This design was run with modified .lib files in place of the original ASAP7 PDK's. Gate delays, capacitances and power were changed (see the excerpt below), so these are not the results of the original ASAP7. The PDK's .lef, .gds and wire RC files are unchanged.

`config.mk`:
```
export PLATFORM = asap7
export DESIGN_NAME = uart_rx
export DESIGN_NICKNAME = d
export VERILOG_FILES = /design/src/rtl/uart_rx.sv
export SDC_FILE = /design/constraint.sdc
export NUM_CORES = 1
export LEC_CHECK = 0
export BUFFER_PORTS_ARGS = -buffer_cell BUFx4_ASAP7_75t_R
export CORE_MARGIN = 1
export CORE_UTILIZATION = 40
export CORNER = WC
export DETAILED_ROUTE_END_ITERATION = 10
export GPL_TIMING_DRIVEN = 0
export PLACE_DENSITY = 0.56
export SLEW_MARGIN = 10
export SYNTH_ARGS = -nofsm -noshare
export SYNTH_HDL_FRONTEND = slang
export SYNTH_SLANG_ARGS = --single-unit
export WC_NLDM_LIB_FILES = /design/modified/asap7sc7p5t_AO_RVT_SS_nldm_211120.lib /design/modified/asap7sc7p5t_INVBUF_RVT_SS_nldm_220122.lib /design/modified/asap7sc7p5t_OA_RVT_SS_nldm_211120.lib /design/modified/asap7sc7p5t_SIMPLE_RVT_SS_nldm_211120.lib /design/modified/asap7sc7p5t_SEQ_RVT_SS_nldm_220123.lib
```
`constraint.sdc`:
```
# times in ps, capacitances in fF
create_clock -name clk -period 510 [get_ports clk]
set_input_delay 76.5 -clock clk [delete_from_list [all_inputs] [get_ports clk]]
set_output_delay 76.5 -clock clk [all_outputs]
set_load 3 [all_outputs]
```
`src/rtl/uart_rx.sv`:
```
// uart_rx: 8N1 UART receiver with a 2-flop input synchronizer and framing-error detection
//   clk         in   system clock, rising edge
//   rst         in   asynchronous reset, active low
//   rx          in   serial line, asynchronous, idles high
//   data_out    out  last good byte, held until the next good frame
//   data_valid  out  one-cycle strobe, data_out updated
//   frame_error out  one-cycle strobe, stop bit sampled low
//   busy        out  high while a frame is in progress
module uart_rx #(
    parameter int CLOCK_FREQ = 1_843_200,
    parameter int BAUD_RATE  = 115_200
) (
    input  logic       clk,
    input  logic       rst,
    input  logic       rx,
    output logic [7:0] data_out,
    output logic       data_valid,
    output logic       frame_error,
    output logic       busy
);
    localparam int CLKS_PER_BIT = CLOCK_FREQ / BAUD_RATE;
    localparam int CW = $clog2(CLKS_PER_BIT);
    localparam logic [CW-1:0] HALF = CW'(CLKS_PER_BIT / 2 - 1);
    localparam logic [CW-1:0] FULL = CW'(CLKS_PER_BIT - 1);
    typedef enum logic [1:0] {IDLE, START, DATA, STOP} state_e;
    state_e        state_q, state_d;
    logic [CW-1:0] cnt_q, cnt_d;
    logic [2:0]    bit_q, bit_d;
    logic [7:0]    shift_q, shift_d, data_q, data_d;
    logic          valid_q, valid_d, ferr_q, ferr_d;
    logic          sync1_q, sync2_q, prev_q;
    logic [1:0]    settle_q;
    logic          fall;
    // prev_q stays low until the synchronizer has flushed its preset, so a line
    // already low at reset release is not mistaken for a start edge
    assign fall = prev_q & ~sync2_q;
    always_ff @(posedge clk or negedge rst) begin
        if (!rst) begin
            sync1_q  <= 1'b1;
            sync2_q  <= 1'b1;
            prev_q   <= 1'b0;
            settle_q <= 2'b00;
            state_q  <= IDLE;
            cnt_q    <= '0;
            bit_q    <= '0;
            shift_q  <= '0;
            data_q   <= '0;
            valid_q  <= 1'b0;
            ferr_q   <= 1'b0;
        end else begin
            sync1_q  <= rx;
            sync2_q  <= sync1_q;
            prev_q   <= sync2_q & settle_q[1];
            settle_q <= {settle_q[0], 1'b1};
            state_q  <= state_d;
            cnt_q    <= cnt_d;
            bit_q    <= bit_d;
            shift_q  <= shift_d;
            data_q   <= data_d;
            valid_q  <= valid_d;
            ferr_q   <= ferr_d;
        end
    end
    always_comb begin
        state_d = state_q;
        cnt_d   = cnt_q + 1'b1;
        bit_d   = bit_q;
        shift_d = shift_q;
        data_d  = data_q;
        valid_d = 1'b0;
        ferr_d  = 1'b0;
        unique case (state_q)
            IDLE: begin
                cnt_d   = '0;
                state_d = fall ? START : IDLE;
            end
            START: if (cnt_q == HALF) begin
                cnt_d   = '0;
                bit_d   = '0;
                state_d = sync2_q ? IDLE : DATA;
            end
            DATA: if (cnt_q == FULL) begin
                cnt_d   = '0;
                shift_d = {sync2_q, shift_q[7:1]};
                bit_d   = bit_q + 1'b1;
                state_d = (bit_q == 3'd7) ? STOP : DATA;
            end
            STOP: if (cnt_q == FULL) begin
                cnt_d   = '0;
                state_d = IDLE;
                data_d  = sync2_q ? shift_q : data_q;
                valid_d = sync2_q;
                ferr_d  = ~sync2_q;
            end
            default: state_d = IDLE;
        endcase
    end
    assign data_out    = data_q;
    assign data_valid  = valid_q;
    assign frame_error = ferr_q;
    assign busy        = (state_q != IDLE);
endmodule
```
`asap7_excerpts/config.mk`:
```
# Excerpt of asap7/config.mk
# The design's config.mk overrides what is set with ?=.
export DONT_USE_CELLS          = *x1p*_ASAP7* *xp*_ASAP7*
export DONT_USE_CELLS          += SDF* ICG*
export PLACE_DENSITY ?= 0.60
export MIN_ROUTING_LAYER       ?= M2
export MIN_CLK_ROUTING_LAYER   ?= M4
export MAX_ROUTING_LAYER       ?= M7
```
`asap7_excerpts/tech.lef`:
```
# Excerpt of asap7/lef/asap7_tech_1x_201209.lef
LAYER M2
  TYPE ROUTING ;
  DIRECTION HORIZONTAL ;
  WIDTH 0.018 ;
  PITCH 0.045 0.036 ;
END M2
LAYER M3
  TYPE ROUTING ;
  DIRECTION VERTICAL ;
  PITCH 0.036 ;
  WIDTH 0.018 ;
END M3
LAYER M4
  TYPE ROUTING ;
  DIRECTION HORIZONTAL ;
  PITCH 0.048 ;
  WIDTH 0.024 ;
END M4
LAYER M5
  TYPE ROUTING ;
  DIRECTION VERTICAL ;
  PITCH 0.048 ;
  WIDTH 0.024 ;
END M5
LAYER M6
  TYPE ROUTING ;
  DIRECTION HORIZONTAL ;
  PITCH 0.064 ;
  WIDTH 0.032 ;
END M6
LAYER M7
  TYPE ROUTING ;
  DIRECTION VERTICAL ;
  PITCH 0.064 ;
  WIDTH 0.032 ;
  TYPE ROUTING ;
  DIRECTION VERTICAL ;
END M7
# Excerpt of asap7/lef/asap7sc7p5t_28_R_1x_220121a.lef
SITE asap7sc7p5t
  CLASS CORE ;
  SIZE 0.054 BY 0.270 ;
END asap7sc7p5t
```
`asap7_excerpts/setRC.tcl`:
```
# Excerpt of asap7/setRC.tcl
# kohm/um and fF/um, for estimates until the routed wires are extracted.
set_layer_rc -layer M2 -resistance 4.62311E-02 -capacitance 1.84542E-01
set_layer_rc -layer M3 -resistance 3.63251E-02 -capacitance 1.53955E-01
set_layer_rc -layer M4 -resistance 2.03083E-02 -capacitance 1.89434E-01
set_layer_rc -layer M5 -resistance 1.93005E-02 -capacitance 1.71593E-01
set_layer_rc -layer M6 -resistance 1.18619E-02 -capacitance 1.76146E-01
set_layer_rc -layer M7 -resistance 1.25311E-02 -capacitance 1.47030E-01
set_wire_rc -signal -resistance 3.23151E-02 -capacitance 1.73323E-01
set_wire_rc -clock -resistance 5.13971E-02 -capacitance 1.44549E-01
```
`asap7_excerpts/modified/cells.lib`:
```
/* modified .lib (not the original values) */
/* An excerpt, not the whole library; the values are the modified ones that the flow read. It holds,
   for a selection of cell families, the type with the most instances after synthesis of the first
   run. Some cells of the worst setup path after layout of the first run are included. Delay tables
   are given for some arcs of that path, cut to the rows and columns near its slews and loads. Of an
   arc's conditions, only those that set its delay on the path are kept. The other tables are
   samples, cut to their first index points. Units and nominal conditions, the same in each file,
   are given once. Everything else is left out. */
/* /design/modified/asap7sc7p5t_AO_RVT_SS_nldm_211120.lib (modified) */
library (asap7sc7p5t_AO_RVT_SS_nldm_211120) {
  delay_model : table_lookup;
  capacitive_load_unit (1,ff);
  leakage_power_unit : "1pW";
  time_unit : "1ps";
  voltage_unit : "1V";
  nom_voltage : 0.63;
  lu_table_template (delay_template_7x7_x1) {
    variable_1 : input_net_transition;
    variable_2 : total_output_net_capacitance;
  }
  power_lut_template (power_template_7x7_x1) {
    variable_1 : input_transition_time;
    variable_2 : total_output_net_capacitance;
  }
  cell (AOI21x1_ASAP7_75t_R) {
    area : 0.11664;
    leakage_power () {
      value : 1049.09;
    }
    pin (Y) {
      direction : output;
      function : "(!A1 * !B) + (!A2 * !B)";
      timing () {
        related_pin : "B";
        timing_sense : negative_unate;
        timing_type : combinational;
        when : "(A1 * !A2)";
        cell_rise (delay_template_7x7_x1) {
          index_1 ("10, 20");
          index_2 ("0.36, 0.72, 1.44");
          values ( \
            "16.2796, 19.1231, 24.6371", \
            "19.797, 22.5959, 28.0605" \
          );
        }
      }
      internal_power () {
        related_pin : "B";
        when : "(!A1 * !A2)";
        rise_power (power_template_7x7_x1) {
          index_1 ("5, 10");
          index_2 ("0.36, 0.72, 1.44");
          values ( \
            "0.331076, 0.33513, 0.339073", \
            "0.32537, 0.32752, 0.3331" \
          );
        }
      }
    }
    pin (A1) {
      direction : input;
      capacitance : 0.792677;
    }
    pin (A2) {
      direction : input;
      capacitance : 0.681721;
    }
    pin (B) {
      direction : input;
      capacitance : 0.821089;
    }
  }
}
/* /design/modified/asap7sc7p5t_INVBUF_RVT_SS_nldm_220122.lib (modified) */
library (asap7sc7p5t_INVBUF_RVT_SS_nldm_211120) {
  lu_table_template (delay_template_7x7_x1) {
    variable_1 : input_net_transition;
    variable_2 : total_output_net_capacitance;
  }
  cell (BUFx2_ASAP7_75t_R) {
    area : 0.0729;
    leakage_power () {
      value : 1320.13;
    }
    pin (Y) {
      direction : output;
      function : "A";
    }
    pin (A) {
      direction : input;
      capacitance : 0.35455;
    }
  }
  cell (BUFx3_ASAP7_75t_R) {
    area : 0.08748;
    pin (Y) {
      direction : output;
      function : "A";
      timing () {
        related_pin : "A";
        timing_sense : positive_unate;
        timing_type : combinational;
        cell_fall (delay_template_7x7_x1) {
          index_1 ("10, 20, 40, 80");
          index_2 ("5.76, 11.52, 23.04");
          values ( \
            "28.0125, 35.9064, 50.869", \
            "30.913, 38.8136, 53.7879", \
            "36.4022, 44.2995, 59.1671", \
            "45.2232, 53.2969, 68.2514" \
          );
        }
      }
    }
    pin (A) {
      direction : input;
      capacitance : 0.411395;
    }
  }
  cell (INVx1_ASAP7_75t_R) {
    area : 0.04374;
    leakage_power () {
      value : 438.438;
    }
    pin (Y) {
      direction : output;
      function : "!A";
      timing () {
        related_pin : "A";
        timing_sense : negative_unate;
        timing_type : combinational;
        cell_rise (delay_template_7x7_x1) {
          index_1 ("5, 10, 20");
          index_2 ("0.72, 1.44, 2.88");
          values ( \
            "12.42, 18.2791, 29.8484", \
            "14.6319, 20.5314, 32.1139", \
            "19.0125, 25.036, 36.6445" \
          );
        }
      }
    }
    pin (A) {
      direction : input;
      capacitance : 0.578766;
    }
  }
}
/* /design/modified/asap7sc7p5t_OA_RVT_SS_nldm_211120.lib (modified) */
library (asap7sc7p5t_OA_RVT_SS_nldm_211120) {
  lu_table_template (delay_template_7x7_x1) {
    variable_1 : input_net_transition;
    variable_2 : total_output_net_capacitance;
  }
  cell (OA21x2_ASAP7_75t_R) {
    area : 0.10206;
    leakage_power () {
      value : 1996.54;
    }
    pin (Y) {
      direction : output;
      function : "(A1 * B) + (A2 * B)";
      timing () {
        related_pin : "A1";
        timing_sense : positive_unate;
        timing_type : combinational;
        cell_rise (delay_template_7x7_x1) {
          index_1 ("5, 10");
          index_2 ("1.44, 2.88");
          values ( \
            "23.8559, 28.4396", \
            "25.0654, 29.6555" \
          );
        }
      }
    }
    pin (A1) {
      direction : input;
      capacitance : 0.420664;
    }
    pin (A2) {
      direction : input;
      capacitance : 0.445198;
    }
    pin (B) {
      direction : input;
      capacitance : 0.435919;
    }
  }
}
/* /design/modified/asap7sc7p5t_SIMPLE_RVT_SS_nldm_211120.lib (modified) */
library (asap7sc7p5t_SIMPLE_RVT_SS_nldm_211120) {
  lu_table_template (delay_template_7x7_x1) {
    variable_1 : input_net_transition;
    variable_2 : total_output_net_capacitance;
  }
  power_lut_template (power_template_7x7_x1) {
    variable_1 : input_transition_time;
    variable_2 : total_output_net_capacitance;
  }
  cell (AND2x2_ASAP7_75t_R) {
    area : 0.08748;
    leakage_power () {
      value : 1693.85;
    }
    pin (Y) {
      direction : output;
      function : "(A * B)";
      timing () {
        related_pin : "B";
        timing_sense : positive_unate;
        timing_type : combinational;
        cell_fall (delay_template_7x7_x1) {
          index_1 ("40, 80");
          index_2 ("1.44, 2.88, 5.76");
          values ( \
            "49.91, 55.5399, 65.163", \
            "63.5025, 69.6494, 79.6654" \
          );
        }
      }
      internal_power () {
        related_pin : "B";
        rise_power (power_template_7x7_x1) {
          index_1 ("5, 10, 20");
          index_2 ("1.44, 2.88");
          values ( \
            "0.198553, 0.207204", \
            "0.196124, 0.204203", \
            "0.191047, 0.198528" \
          );
        }
      }
    }
    pin (A) {
      direction : input;
      capacitance : 0.357997;
    }
    pin (B) {
      direction : input;
      capacitance : 0.39231;
    }
  }
  cell (NAND2x1_ASAP7_75t_R) {
    area : 0.08748;
    leakage_power () {
      value : 1009.7;
    }
    pin (Y) {
      direction : output;
      function : "(!A) + (!B)";
      timing () {
        related_pin : "A";
        timing_sense : negative_unate;
        timing_type : combinational;
        cell_rise (delay_template_7x7_x1) {
          index_1 ("5, 10");
          index_2 ("0.72, 1.44");
          values ( \
            "15.851, 20.8772", \
            "17.5921, 22.6614" \
          );
        }
      }
    }
    pin (A) {
      direction : input;
      capacitance : 0.721421;
    }
    pin (B) {
      direction : input;
      capacitance : 0.721066;
    }
  }
  cell (NOR2x1_ASAP7_75t_R) {
    area : 0.08748;
    leakage_power () {
      value : 1514.83;
    }
    pin (Y) {
      direction : output;
      function : "(!A * !B)";
      timing () {
        related_pin : "A";
        timing_sense : negative_unate;
        timing_type : combinational;
        cell_rise (delay_template_7x7_x1) {
          index_1 ("5, 10");
          index_2 ("0.72, 1.44, 2.88");
          values ( \
            "10.1796, 13.5742, 20.2893", \
            "11.3711, 14.7908, 21.5335" \
          );
        }
      }
    }
    pin (A) {
      direction : input;
      capacitance : 0.959009;
    }
    pin (B) {
      direction : input;
      capacitance : 0.974767;
    }
  }
  cell (OR3x1_ASAP7_75t_R) {
    area : 0.08748;
    leakage_power () {
      value : 745.079;
    }
    pin (Y) {
      direction : output;
      function : "(A) + (B) + (C)";
    }
    pin (A) {
      direction : input;
      capacitance : 0.527212;
    }
    pin (B) {
      direction : input;
      capacitance : 0.490467;
    }
    pin (C) {
      direction : input;
      capacitance : 0.490967;
    }
  }
  cell (OR4x1_ASAP7_75t_R) {
    area : 0.10206;
    pin (Y) {
      direction : output;
      function : "(A) + (B) + (C) + (D)";
      timing () {
        related_pin : "B";
        timing_sense : positive_unate;
        timing_type : combinational;
        cell_fall (delay_template_7x7_x1) {
          index_1 ("80, 160");
          index_2 ("0.72, 1.44");
          values ( \
            "64.6523, 70.7905", \
            "75.5557, 81.8402" \
          );
        }
      }
    }
    pin (A) {
      direction : input;
      capacitance : 0.531828;
    }
    pin (B) {
      direction : input;
      capacitance : 0.489485;
    }
    pin (C) {
      direction : input;
      capacitance : 0.485619;
    }
    pin (D) {
      direction : input;
      capacitance : 0.503948;
    }
  }
  cell (OR4x2_ASAP7_75t_R) {
    area : 0.11664;
    pin (Y) {
      direction : output;
      function : "(A) + (B) + (C) + (D)";
      timing () {
        related_pin : "D";
        timing_sense : positive_unate;
        timing_type : combinational;
        cell_fall (delay_template_7x7_x1) {
          index_1 ("20, 40");
          index_2 ("5.76, 11.52");
          values ( \
            "87.6268, 105.018", \
            "90.5967, 107.953" \
          );
        }
      }
    }
    pin (A) {
      direction : input;
      capacitance : 0.530309;
    }
    pin (B) {
      direction : input;
      capacitance : 0.487457;
    }
    pin (C) {
      direction : input;
      capacitance : 0.48518;
    }
    pin (D) {
      direction : input;
      capacitance : 0.502354;
    }
  }
  cell (TIEHIx1_ASAP7_75t_R) {
    area : 0.04374;
    leakage_power () {
      value : 1.24137;
    }
    pin (H) {
      direction : output;
      function : "1";
    }
  }
  cell (XOR2x2_ASAP7_75t_R) {
    area : 0.16038;
    leakage_power () {
      value : 3587.77;
    }
    pin (Y) {
      direction : output;
      function : "(A * !B) + (!A * B)";
      timing () {
        related_pin : "A";
        timing_sense : positive_unate;
        timing_type : combinational;
        when : "!B";
        cell_rise (delay_template_7x7_x1) {
          index_1 ("5, 10, 20");
          index_2 ("1.44, 2.88, 5.76");
          values ( \
            "41.4676, 49.1323, 62.3384", \
            "43.2961, 50.9444, 64.1412", \
            "46.446, 54.094, 67.2695" \
          );
        }
      }
    }
    pin (A) {
      direction : input;
      capacitance : 0.703222;
    }
    pin (B) {
      direction : input;
      capacitance : 0.747959;
    }
  }
}
/* /design/modified/asap7sc7p5t_SEQ_RVT_SS_nldm_220123.lib (modified) */
library (asap7sc7p5t_SEQ_RVT_SS_nldm_220123) {
  lu_table_template (delay_template_7x7) {
    variable_1 : input_net_transition;
    variable_2 : total_output_net_capacitance;
  }
  power_lut_template (passive_power_template_7x1) {
    variable_1 : input_transition_time;
  }
  cell (DFFASRHQNx1_ASAP7_75t_R) {
    area : 0.37908;
    leakage_power () {
      value : 2282.5;
    }
    pin (QN) {
      direction : output;
      function : "IQN";
      timing () {
        related_pin : "CLK";
        timing_sense : non_unate;
        timing_type : rising_edge;
        cell_fall (delay_template_7x7) {
          index_1 ("20, 40");
          index_2 ("2.88, 5.76, 11.52");
          values ( \
            "141.169, 167.672, 209.831", \
            "150.088, 176.573, 218.778" \
          );
        }
      }
    }
    pin (CLK) {
      direction : input;
      capacitance : 0.329826;
      internal_power () {
        when : "(!D * !RESETN * !SETN * !QN)";
        rise_power (passive_power_template_7x1) {
          index_1 ("5, 10");
          values ( \
            "0.309911, 0.307616" \
          );
        }
      }
    }
    pin (D) {
      direction : input;
      capacitance : 0.401136;
    }
    pin (RESETN) {
      direction : input;
      capacitance : 0.535059;
    }
    pin (SETN) {
      direction : input;
      capacitance : 0.780072;
    }
    ff (IQN,IQNN) {
      clear : "!SETN";
      clocked_on : "CLK";
      next_state : "!D";
      preset : "!RESETN";
    }
  }
}
```
Results with the modified .lib:
# Yosys cells after proc, flatten, opt, wreduce, memory -nomap -nowiden
# Index checks and enable logic that the tools add are counted.
totals:
  out_inout_bits: 11
  mem_bits_rw: 0
  elab_cells: 50
  romBits: 0
  regBits: 32
  latchBits: 0
  mem_count: 0
  input_bits: 3
op_classes:
  n_bitwise: 3
  addsub: 2
  mul: 0
  reduce_logical: 8
  div_mod_pow: 0
  magnitude_cmp: 0
  shifts: 0
  n_eq_ne: 9
  muxes: 17
op_table:
  columns: ["op", "n"]
  rows:
  - ["$pmux 4 s3", 1]
  - ["$reduce_and 3->1", 3]
  - ["$mux 2", 4]
  - ["$mux 4", 2]
  - ["$pmux 2 s4", 1]
  - ["$mux 1", 6]
  - ["$mux 3", 2]
  - ["$ne 2x2->1 const B", 3]
  - ["$pmux 3 s2", 1]
  - ["$add 4x1->4 const B", 1]
  - ["$eq 2x2->1 const B", 2]
  - ["$eq 4x3->1 const B", 1]
  - ["$eq 4x4->1 const B", 1]
  - ["$reduce_bool 2->1", 2]
  - ["$add 3x1->3 const B", 1]
  - ["$eq 3x3->1 const B", 1]
  - ["$and 1x1->1", 2]
  - ["$eq 2x1->1 const B", 1]
  - ["$logic_not 2->1", 1]
  - ["$reduce_and 2->1", 1]
  - ["$reduce_or 2->1", 1]
  - ["$not 1->1", 1]

# Depth between registers and ports, before layout
# Gate-level depths: netlist of the first run.
depth:
  depth_word: 4
  mapped_depth: 7
  ltp_nobuf: 4

# Worst setup path after synthesis of the first run
# Ideal clock, no wire load.
synth_timing:
  path_type: "flip-flop to flip-flop"
  from: "reg cnt_q[0]"
  to: "reg data_q[7], in the netlist data_out[7]"
  setup_time_ps: 50.3
  path_buffers: 1
  required_time_ps: 459.7
  path_stages_with_launch: 6
  setup_slack_ps: 86.9
  arrival_time_ps: 372.8
  synth_period_minus_slack_ps: 423.1
  path_cell_list: "DFFASRHQNx1 > OR4x1 > BUFx3 > OR4x2 > AND2x2 > AOI21x1"
synth_between:
  elab_chain_len: 2
synth_lines:
  columns: ["item", "line", "text"]
  rows:
  - ["start: declaration", "27", "logic [CW-1:0] cnt_q, cnt_d;"]
  - ["start signal: assignment", "56", "cnt_q <= cnt_d;"]
  - ["$eq 4x4->1", "88", "STOP: if (cnt_q == FULL) begin"]
  - ["$reduce_and 3->1 (no source line)", null, null]
  - ["end signal: assignment", "59", "data_q <= data_d;"]
  - ["end: declaration", "29", "logic [7:0] shift_q, shift_d, data_q, data_d;"]
# Every way passes these cells.
# A chain may end at the register's enable or synchronous reset.

# Worst setup path after layout of the first run
layout_timing:
  from: "reg cnt_q[0]"
  to: "reg data_q[3], in the netlist data_out[3]"
# Same word-level chain as after synthesis.

# The excerpt's cells in the synthesized netlist of the first run
synth_cell_usage:
  columns: ["cell_type", "n", "area_um2"]
  rows:
  - ["DFFASRHQNx1", 32, 12.131]
  - ["INVx1", 19, 0.831]
  - ["AND2x2", 18, 1.575]
  - ["AOI21x1", 16, 1.866]
  - ["BUFx2", 10, 0.729]
  - ["NAND2x1", 7, 0.612]
  - ["OR3x1", 6, 0.525]
  - ["OA21x2", 3, 0.306]
  - ["NOR2x1", 3, 0.262]
  - ["XOR2x2", 1, 0.160]
  - ["OR4x2", 1, 0.117]
  - ["OR4x1", 1, 0.102]
  - ["BUFx3", 1, 0.087]
  - ["TIEHIx1", 1, 0.044]
  - ["types not in the excerpt (10)", 15, 1.618]
  - ["all cells", 134, 20.966]

# Slew, load and delay along the final worst setup path of the first run
# Extracted parasitics: loads include the wires, and delays are computed at the effective capacitance, not at the whole load.
layout_path_start:
  path_type: "flip-flop to flip-flop"
  launch_clk_at_ps: 51.9
layout_arcs:
  columns: ["cell_type", "arc", "edge_in_out", "wire_delay_in_ps", "input_transition_ps", "output_load_fF", "cell_delay_ps"]
  rows:
  - ["DFFASRHQNx1", "CLK -> QN", "rise -> fall", 0.0, 29.2, 3.19, 148.0]
  - ["OR4x1", "B -> Y", "fall -> fall", 0.2, 82.0, 0.57, 63.7]
  - ["BUFx3", "A -> Y", "fall -> fall", 0.1, 20.8, 6.27, 31.5]
  - ["OR4x2", "D -> Y", "fall -> fall", 0.7, 23.2, 7.08, 91.5]
  - ["AND2x2", "B -> Y", "fall -> fall", 1.1, 56.7, 0.94, 53.5]
  - ["AOI21x1", "B -> Y", "fall -> rise", 0.1, 17.0, 0.58, 20.4]
layout_capture:
  arrival_time_ps: 462.8
  required_time_ps: 523.5
  setup_slack_ps: 60.8

Results with the modified .lib:
==> impl_metrics.py, run 1 <==
metrics = {
    "routing": {
        "ant_nets": 0,
        "wirelength_um": 306,
        "first_pass_iters": 2,
        "drt-initial-drc-count": 7,
        "vias": 1237,
        "dr_wl_m3_um": 151,
        "wl_m4_um": 23,
        "routed.top_layer": "M5",
        "viasPerCell": 5.18,
        "wl_m2_um": 124,
        "drc_errors": 0,
        "wl_per_cell_um": 1.28,
    },
    "setup_path": {
        "critPathCaptureType": "flop",
        "crit_slowest_cell": "DFFASRHQNx1",
        "worst_setup_path_start_kind": "flop",
        "r2r_setup_slack_ps": 61,
        "cp_top_family": "simple AND/OR/NAND/NOR gates",
        "reg2reg_depth": 5,
        "critPathArrivalTime_ps": 463,
        "critPathBufInv": 1,
        "path_cells": "OR4x1, BUFx3, OR4x2, AND2x2, AOI21x1",
        "cp_num_cells": 5,
        "worstSetupPathType": "flop to flop",
        "slowest_delay_ps": 148,
        "critical_path.startpoint": "cnt_q[0]",
        "r2r-start": "cnt_q[0]",
        "crit_end": "data_out[3]",
        "required_ps": 524,
        "timing.rr.end": "data_out[3]",
        "path_max_fanout": 9,
    },
    "grt": {
        "overflow": 0,
        "grt_pass1_wl_um": 538,
        "grt_pass1_vias": 1175,
        "grt_max_degree": 33,
        "grtUsageTotal": 0.0497,
    },
    "sta": {
        "clock.fmax_mhz": 2230,
        "worst_slew_pin_slew_ps": 86.7,
        "hold_slack_ps": 9.86,
        "clock_skew_ps": 4.46,
        "post-route-min-period_ps": 449,
        "slew_violations": 0,
        "fin_ws_ps": 60.8,
        "period_share": 0.881,
        "finalSetupTns_ps": 0,
        "slew_headroom": 0.729,
        "setup_viol": 0,
        "rsz0062_at_grt": "false",
        "hold_viol": 0,
    },
    "layout": {
        "fin_area_sq_um": 26.1,
        "instances_no_fill": 239,
        "layout_commonest_cell": "TIEHIx1",
        "antenna-diode-count": 0,
        "drive_gt1_frac": 0.326,
        "mostFrequentLayoutCells": "TIEHIx1 (33), DFFASRHQNx1 (32), INVx1 (19)",
        "syn_to_final_growth_pct": 24.3,
        "n_fill_cell": 272,
        "nets": 189,
    },
    "place": {
        "dp_worst_setup_slack_ps": 62.2,
        "gp_congestion": 0.518,
        "io_buffers": 13,
        "dp_cells": 231,
        "placed_area_sq_um": 25.2,
        "hpwlAfterDp_um": 215,
    },
    "logic_synthesis": {
        "syn-cell-area_sq_um": 21.0,
        "synthAdderAreaFrac": 0,
        "ys_seq_area_frac": 0.579,
        "synth_xor_area_frac": 0.00765,
        "syn_area_per_cell_sq_um": 0.156,
        "synth_comb_area_leader": "simple AND/OR/NAND/NOR gates",
        "synthCells": 134,
        "synth_simple_gate_area_share": 0.175,
        "ys.warnings.count": 1,
        "ys_seq_elements": 32,
        "ys_types": 24,
        "synth_compound_area_frac": 0.155,
    },
    "floorplanning": {
        "num_rows": 26,
        "die_y_um": 9.24,
        "io_pins": 14,
        "dieArea_sq_um": 85.4,
        "coreArea_sq_um": 50.4,
        "die_x_um": 9.24,
        "initial_core_util": 0.416,
    },
    "cts": {
        "cts_setup_buffers": 0,
        "clkSinkCount": 32,
        "path_clk_slew_ps": 30,
        "cts_root_buffer": "BUFx2",
        "clk_latency_ps": 54,
        "numCtsBuffers": 5,
        "cts_tree": "built",
        "postCtsResizedCells": 0,
        "cts.path.max_buffers": 2,
        "cts_hold_buffers": 0,
        "ctsHtreeMaxLevel": 2,
    },
    "power_and_ir_drop": {
        "p_per_area_nw_per_um2": 5790,
        "p_leak_nw": 189,
        "vdd.ir_drop.worst_v": 0.00124,
    },
    "flow_run": {
        "maxCapViolCount": 0,
    },
    "min_path": {
        "hold_path.class": "input port to async pin",
    },
    "run_status": {
        "outcome": "completed",
    },
}
worst min-delay path by stage:
stage | end | slack (ps)
2_1_floorplan | sync1_q | 21
3_3_place_gp | data_out[3] | 79
3_5_place_dp | data_out[3] | 80
4_1_cts | data_out[0] | 9
5_1_grt | data_out[1] | 6
6_report | data_out[3] | 10
routing by layer:
metal	up-vias	GRT usage
M7	-	0
M2	688	0.109
M1	491	-
M5	0	0.0184
M6	0	0
M3	45	0.0932
M4	13	0.0243
state kept, by name, summed over array words and instances, names as in the netlist:
| signal | cells |
|---|---|
| data_valid | 1 |
| bit_q | 3 |
| data_out | 8 |
| sync2_q | 1 |
| cnt_q | 4 |
| prev_q | 1 |
| frame_error | 1 |
| state_q | 2 |
| sync1_q | 1 |
| settle_q | 2 |
| shift_q | 8 |
logic make-up after synthesis:
group,Yosys count
buffers and inverters,31
xor gates and xnor gates,1
AOI/OAI and AO/OA,28
other,1
and+or+nand+nor,41
DFF,32
cells in the mapped netlist:
cell type,instances,share of area
BUFx3,1,0.0042
NOR2x1,3,0.013
OA21x2,3,0.015
NAND2x1,7,0.029
AO221x1,1,0.0070
DFFASRHQNx1,32,0.58
AOI21x1,16,0.089
OR3x1,6,0.025
OR2x2,2,0.0083
XOR2x2,1,0.0076
OA33x2,1,0.0070
BUFx2,10,0.035
INVx1,19,0.040
AND3x1,2,0.0083
TIEHIx1,1,0.0021
OR4x1,1,0.0049
AO21x1,2,0.0083
OR4x2,1,0.0056
INVx3,1,0.0035
OAI21x1,2,0.011
AOI22x1,1,0.0070
AND2x2,18,0.075
OR5x1,1,0.0056
OA211x2,2,0.011
worst reg2reg max path, stage delays in order (launching register included):
cell and delay (ps):
DFFASRHQNx1 148, OR4x1 64, BUFx3 32, OR4x2 92, AND2x2 55, AOI21x1 21
cell type report:
class	count	area (sq um)	area share
inverters	20	0.904	0.0347
well taps	52	1.52	0.0582
flip-flops and latches	32	12.1	0.465
plain buffers	11	0.816	0.0313
repair buffers	13	1.33	0.0509
tie cells	33	1.44	0.0554
clock buffers	8	0.860	0.0330
multi-input cells	70	7.07	0.271
through the flow:
step	util	power (W)
global placement	0.500	0.000110
detailed placement	0.500	0.000110
CTS	0.517	0.000152
finish	0.517	0.000151
global route	0.517	0.000156
floorplan	-	0.000104
power breakdown:
group | switching [W] | total [W] | internal (W)
sequential | 0.00000335 | 0.0000673 | 0.0000639
combinational | 0.0000165 | 0.0000420 | 0.0000254
clock | 0.0000159 | 0.0000417 | 0.0000258
Power figures use the tool's default switching activity.
==> run 2, diff against run 1 <==
- CAP_MARGIN: default -> 25
- CORE_UTILIZATION: 40 -> 45
- PLACE_DENSITY: 0.56 -> 0.62
Results with the modified .lib:
==> run 2 against run 1 <==
Net effect:
- first-iteration DRC count grew to 3.3 times the previous value
- clock power shrank 24%
- final cell count shrank 1.7%
==> impl_metrics.py, run 2 (synthesis gave the netlist of run 1 again) <==
metrics = {
    "run_status": {
        "outcome": "completed",
    },
    "cts": {
        "cts.path.max_buffers": 2,
        "cts_tree": "built",
        "path_clk_slew_ps": 34,
        "postCtsResizedCells": 0,
        "numCtsBuffers": 5,
        "clk_latency_ps": 54,
        "cts_setup_buffers": 0,
        "ctsHtreeMaxLevel": 2,
        "cts_hold_buffers": 0,
        "clkSinkCount": 32,
        "cts_root_buffer": "BUFx2",
    },
    "setup_path": {
        "slowest_delay_ps": 146,
        "path_max_fanout": 9,
        "critPathBufInv": 1,
        "critPathArrivalTime_ps": 458,
        "crit_slowest_cell": "DFFASRHQNx1",
        "critPathCaptureType": "flop",
        "required_ps": 522,
        "path_cells": "OR4x1, BUFx3, OR4x2, AND2x2, AOI21x1",
        "cp_top_family": "simple AND/OR/NAND/NOR gates",
        "worst_setup_path_start_kind": "flop",
        "worstSetupPathType": "flop to flop",
    },
    "floorplanning": {
        "dieArea_sq_um": 77.9,
        "coreArea_sq_um": 43.7,
        "die_x_um": 8.83,
        "num_rows": 24,
        "io_pins": 14,
        "die_y_um": 8.83,
        "initial_core_util": 0.479,
    },
    "sta": {
        "fin_ws_ps": 64.3,
        "slew_violations": 0,
        "finalSetupTns_ps": 0,
        "post-route-min-period_ps": 446,
        "clock.fmax_mhz": 2240,
        "rsz0062_at_grt": "false",
        "slew_headroom": 0.726,
        "worst_slew_pin_slew_ps": 87.8,
        "period_share": 0.874,
        "clock_skew_ps": 6.54,
        "setup_viol": 0,
        "hold_viol": 0,
    },
    "layout": {
        "antenna-diode-count": 0,
        "fin_area_sq_um": 25.7,
        "instances_no_fill": 235,
        "mostFrequentLayoutCells": "TIEHIx1 (33), DFFASRHQNx1 (32), INVx1 (19)",
        "nets": 189,
        "syn_to_final_growth_pct": 22.7,
        "drive_gt1_frac": 0.326,
        "layout_commonest_cell": "TIEHIx1",
    },
    "grt": {
        "grt_pass1_wl_um": 527,
        "overflow": 0,
        "grtUsageTotal": 0.0544,
        "grt_pass1_vias": 1216,
        "grt_max_degree": 33,
    },
    "routing": {
        "drc_errors": 0,
        "wirelength_um": 308,
        "wl_per_cell_um": 1.31,
        "dr_wl_m3_um": 158,
        "wl_m4_um": 19,
        "wl_m2_um": 122,
        "ant_nets": 0,
        "drt-initial-drc-count": 23,
        "vias": 1253,
        "viasPerCell": 5.33,
        "first_pass_iters": 2,
    },
    "power_and_ir_drop": {
        "pwr-share-seq": 0.476,
        "p_sw_frac": 0.249,
        "vdd.ir_drop.worst_v": 0.00146,
        "p_per_area_nw_per_um2": 5490,
        "pwr-share-comb": 0.301,
        "p_leak_nw": 185,
        "p_int_w": 0.000106,
        "power_frac_clock": 0.224,
        "p_sw_w": 0.0000352,
    },
    "place": {
        "gp_congestion": 0.487,
        "placed_area_sq_um": 25.1,
        "dp_worst_setup_slack_ps": 64.3,
        "dp_cells": 227,
        "hpwlAfterDp_um": 220,
        "io_buffers": 13,
    },
    "flow_run": {
        "maxCapViolCount": 0,
    },
    "min_path": {
        "hold_path.class": "input port to async pin",
    },
}
[run 2: worst register-to-register path: stages, from the launching register on]
cell	delay, ps
DFFASRHQNx1	146
OR4x1	63
BUFx3	31
OR4x2	90
AND2x2	54
AOI21x1	21
[run 2: power by group through the flow]
stage / clock network [W] / logic (W) / registers, W
after global routing: 0.0000337 / 0.0000440 / 0.0000676
after CTS: 0.0000320 / 0.0000422 / 0.0000673
after detailed placement: 0 / 0.0000420 / 0.0000687
after floorplan: 0 / 0.0000358 / 0.0000682
after global placement: 0 / 0.0000418 / 0.0000685
final: 0.0000316 / 0.0000424 / 0.0000672
[run 2: layout make-up]
class,instances,area [sq um]
tie,33,1.44
multi-input combinational,70,7.07
clock buffer,8,0.627
fill,231,18.0
timing repair buffer,13,1.33
tap,48,1.40
buffer,11,0.816
inverter,20,0.904
sequential,32,12.1
[run 2: per-stage QoR]
stage / hold slack, ps / total power [W] / utilization
after global placement: 78.6 / 0.000110 / 0.574
after global routing: 7.00 / 0.000145 / 0.588
after CTS: 10.0 / 0.000142 / 0.588
after detailed placement: 79.1 / 0.000111 / 0.574
final: 8.18 / 0.000141 / 0.588
after floorplan: 21.2 / 0.000104 / -
[run 2: worst paths after layout]
check                       startpoint          end  slack [ps]  cells past startpoint
max                           cnt_q[3]  data_out[4]          64                      5
min                                rst   state_q[1]           8                      1
max reg2reg                   cnt_q[3]  data_out[4]          64                      5
min reg2reg                settle_q[1]       prev_q          89                      1
max in group asynchronous          rst      sync1_q         437                      1
min in group clk                    rx      sync1_q          20                      1
[run 2: layer usage]
metal	share of wire	global-route usage
M2	0.40	0.113
M3	0.51	0.109
M4	0.062	0.0186
M5	0.026	0.0245
M6	0	0
M7	0	0
==> run 3, diff against run 2 <==
- BUFFER_PORTS_ARGS: -buffer_cell BUFx4_ASAP7_75t_R -> -buffer_cell BUFx2_ASAP7_75t_R
Results with the modified .lib:
==> run 3 against run 2 <==
Net effect:
- maximum frequency down 0.17%
- non-clock buffer count unchanged
- sequential power about the same
- clock-buffer cell count unchanged
- power down 1.1%
- clock power down 2%
- flip-flop and latch count unchanged
- global-route usage down 0.16 points
- clock skew down 1.7 ps
- largest power group unchanged
==> impl_metrics.py, run 3 (synthesis gave the netlist of run 1 again) <==
metrics = {
    "layout": {
        "drive_gt1_frac": 0.326,
        "antenna-diode-count": 0,
        "n_fill_cell": 241,
        "nets": 189,
        "syn_to_final_growth_pct": 20.9,
        "mostFrequentLayoutCells": "TIEHIx1 (33), DFFASRHQNx1 (32), BUFx2 (30)",
        "layout_commonest_cell": "TIEHIx1",
        "regArea_sq_um": 12.1,
        "multi_input_area_sq_um": 7.07,
        "fin_area_sq_um": 25.3,
    },
    "sta": {
        "slew_headroom": 0.556,
        "worst_slew_pin_slew_ps": 142,
        "clock.fmax_mhz": 2240,
        "post-route-min-period_ps": 446,
        "finalSetupTns_ps": 0,
        "clock_skew_ps": 4.84,
        "period_share": 0.875,
        "setup_viol": 0,
        "fin_ws_ps": 63.6,
        "hold_slack_ps": 10.3,
        "rsz0062_at_grt": "false",
        "slew_violations": 0,
        "hold_viol": 0,
    },
    "run_status": {
        "outcome": "completed",
    },
    "place": {
        "io_buffers": 13,
        "gp_congestion": 0.482,
        "hpwlAfterDp_um": 216,
        "dp_worst_setup_slack_ps": 62.8,
        "placed_area_sq_um": 24.7,
    },
    "power_and_ir_drop": {
        "finalPower_w": 0.000140,
        "p_leak_nw": 170,
        "p_per_area_nw_per_um2": 5510,
        "vdd.ir_drop.worst_v": 0.00122,
    },
    "cts": {
        "cts_root_buffer": "BUFx2",
        "cts.path.max_buffers": 2,
        "path_clk_slew_ps": 28,
        "clk_latency_ps": 52,
        "clkSinkCount": 32,
        "numCtsBuffers": 5,
        "cts_setup_buffers": 0,
        "cts_tree": "built",
        "cts_hold_buffers": 0,
        "ctsHtreeMaxLevel": 2,
        "postCtsResizedCells": 0,
    },
    "setup_path": {
        "r2r-start": "cnt_q[0]",
        "path_cells": "OR4x1, BUFx3, OR4x2, AND2x2, AOI21x1",
        "worst_setup_path_start_kind": "flop",
        "timing.rr.end": "data_out[6]",
        "required_ps": 521,
        "critPathArrivalTime_ps": 457,
        "reg2reg_depth": 5,
        "r2r_setup_slack_ps": 64,
        "path_max_fanout": 9,
        "crit_slowest_cell": "DFFASRHQNx1",
        "critPathCaptureType": "flop",
        "worstSetupPathType": "flop to flop",
        "slowest_delay_ps": 147,
    },
    "floorplanning": {
        "io_pins": 14,
        "initial_core_util": 0.479,
        "num_rows": 24,
        "coreArea_sq_um": 43.7,
        "die_x_um": 8.83,
        "dieArea_sq_um": 77.9,
        "die_y_um": 8.83,
    },
    "routing": {
        "drc_errors": 0,
        "drt-initial-drc-count": 28,
        "vias": 1244,
        "dr_wl_m3_um": 145,
        "viasPerCell": 5.29,
        "ant_nets": 0,
        "wl_m4_um": 26,
        "wirelength_um": 297,
        "wl_per_cell_um": 1.26,
        "wl_m2_um": 115,
        "first_pass_iters": 2,
    },
    "flow_run": {
        "maxCapViolCount": 0,
    },
    "grt": {
        "grt_pass1_wl_um": 518,
        "grtUsageTotal": 0.0528,
        "overflow": 0,
        "grt_pass1_vias": 1119,
        "grt_max_degree": 33,
    },
    "min_path": {
        "hold_path.class": "input port to flop",
        "min-delay-start": "rx",
        "holdPathStages": 1,
        "min_to": "sync1_q",
    },
}
run 3: cell count changes in the layout (fill, tap and decap cells not counted):
cell,before,now
BUFx2,17,30
BUFx4,13,0
run 3: cell type report:
cell class,instances,area share
flip-flops and latches,32,0.479
multi-input cells,70,0.279
tie cells,33,0.0570
well taps,48,0.0552
repair buffers,13,0.0374
inverters,20,0.0357
plain buffers,11,0.0322
clock buffers,8,0.0247
run 3: how the worst max path moves through the flow:
stage,from,to,cells past startpoint
floorplan,cnt_q[0],data_out[7],5
global placement,cnt_q[0],data_out[5],5
detailed placement,cnt_q[0],data_out[5],5
CTS,cnt_q[0],data_out[5],5
global route,cnt_q[0],data_out[3],5
finish,cnt_q[0],data_out[6],5
run 3: routing by layer:
| layer | track usage | share of wire | vias up |
|---|---|---|---|
| M1 | - | - | 491 |
| M2 | 0.116 | 0.39 | 686 |
| M6 | 0 | 0 | 0 |
| M5 | 0.0200 | 0.027 | 0 |
| M3 | 0.101 | 0.49 | 55 |
| M4 | 0.0224 | 0.088 | 12 |
| M7 | 0 | 0 | - |
run 3: power by group:
part | internal [W] | switching, W | leakage (nW)
Clock | 0.0000165 | 0.0000146 | 5.94
Combinational | 0.0000242 | 0.0000170 | 128
Sequential | 0.0000639 | 0.00000321 | 35.6
run 3: through the flow:
| step | cells | util |
|---|---|---|
| 3_3_place_gp | 227 | 0.565 |
| 2_1_floorplan | 166 | - |
| 4_1_cts | 235 | 0.579 |
| 3_5_place_dp | 227 | 0.565 |
| 6_report | 235 | 0.579 |
| 5_1_grt | 235 | 0.579 |
run 3: critical path, delay by kind of cell, from the launching register on:
| family | cells | cell delay [ps] |
|---|---|---|
| AO/OA/AOI/OAI | 1 | 21 |
| buffers and inverters | 1 | 31 |
| flip-flops | 1 | 147 |
| AND/OR/NAND/NOR | 3 | 205 |
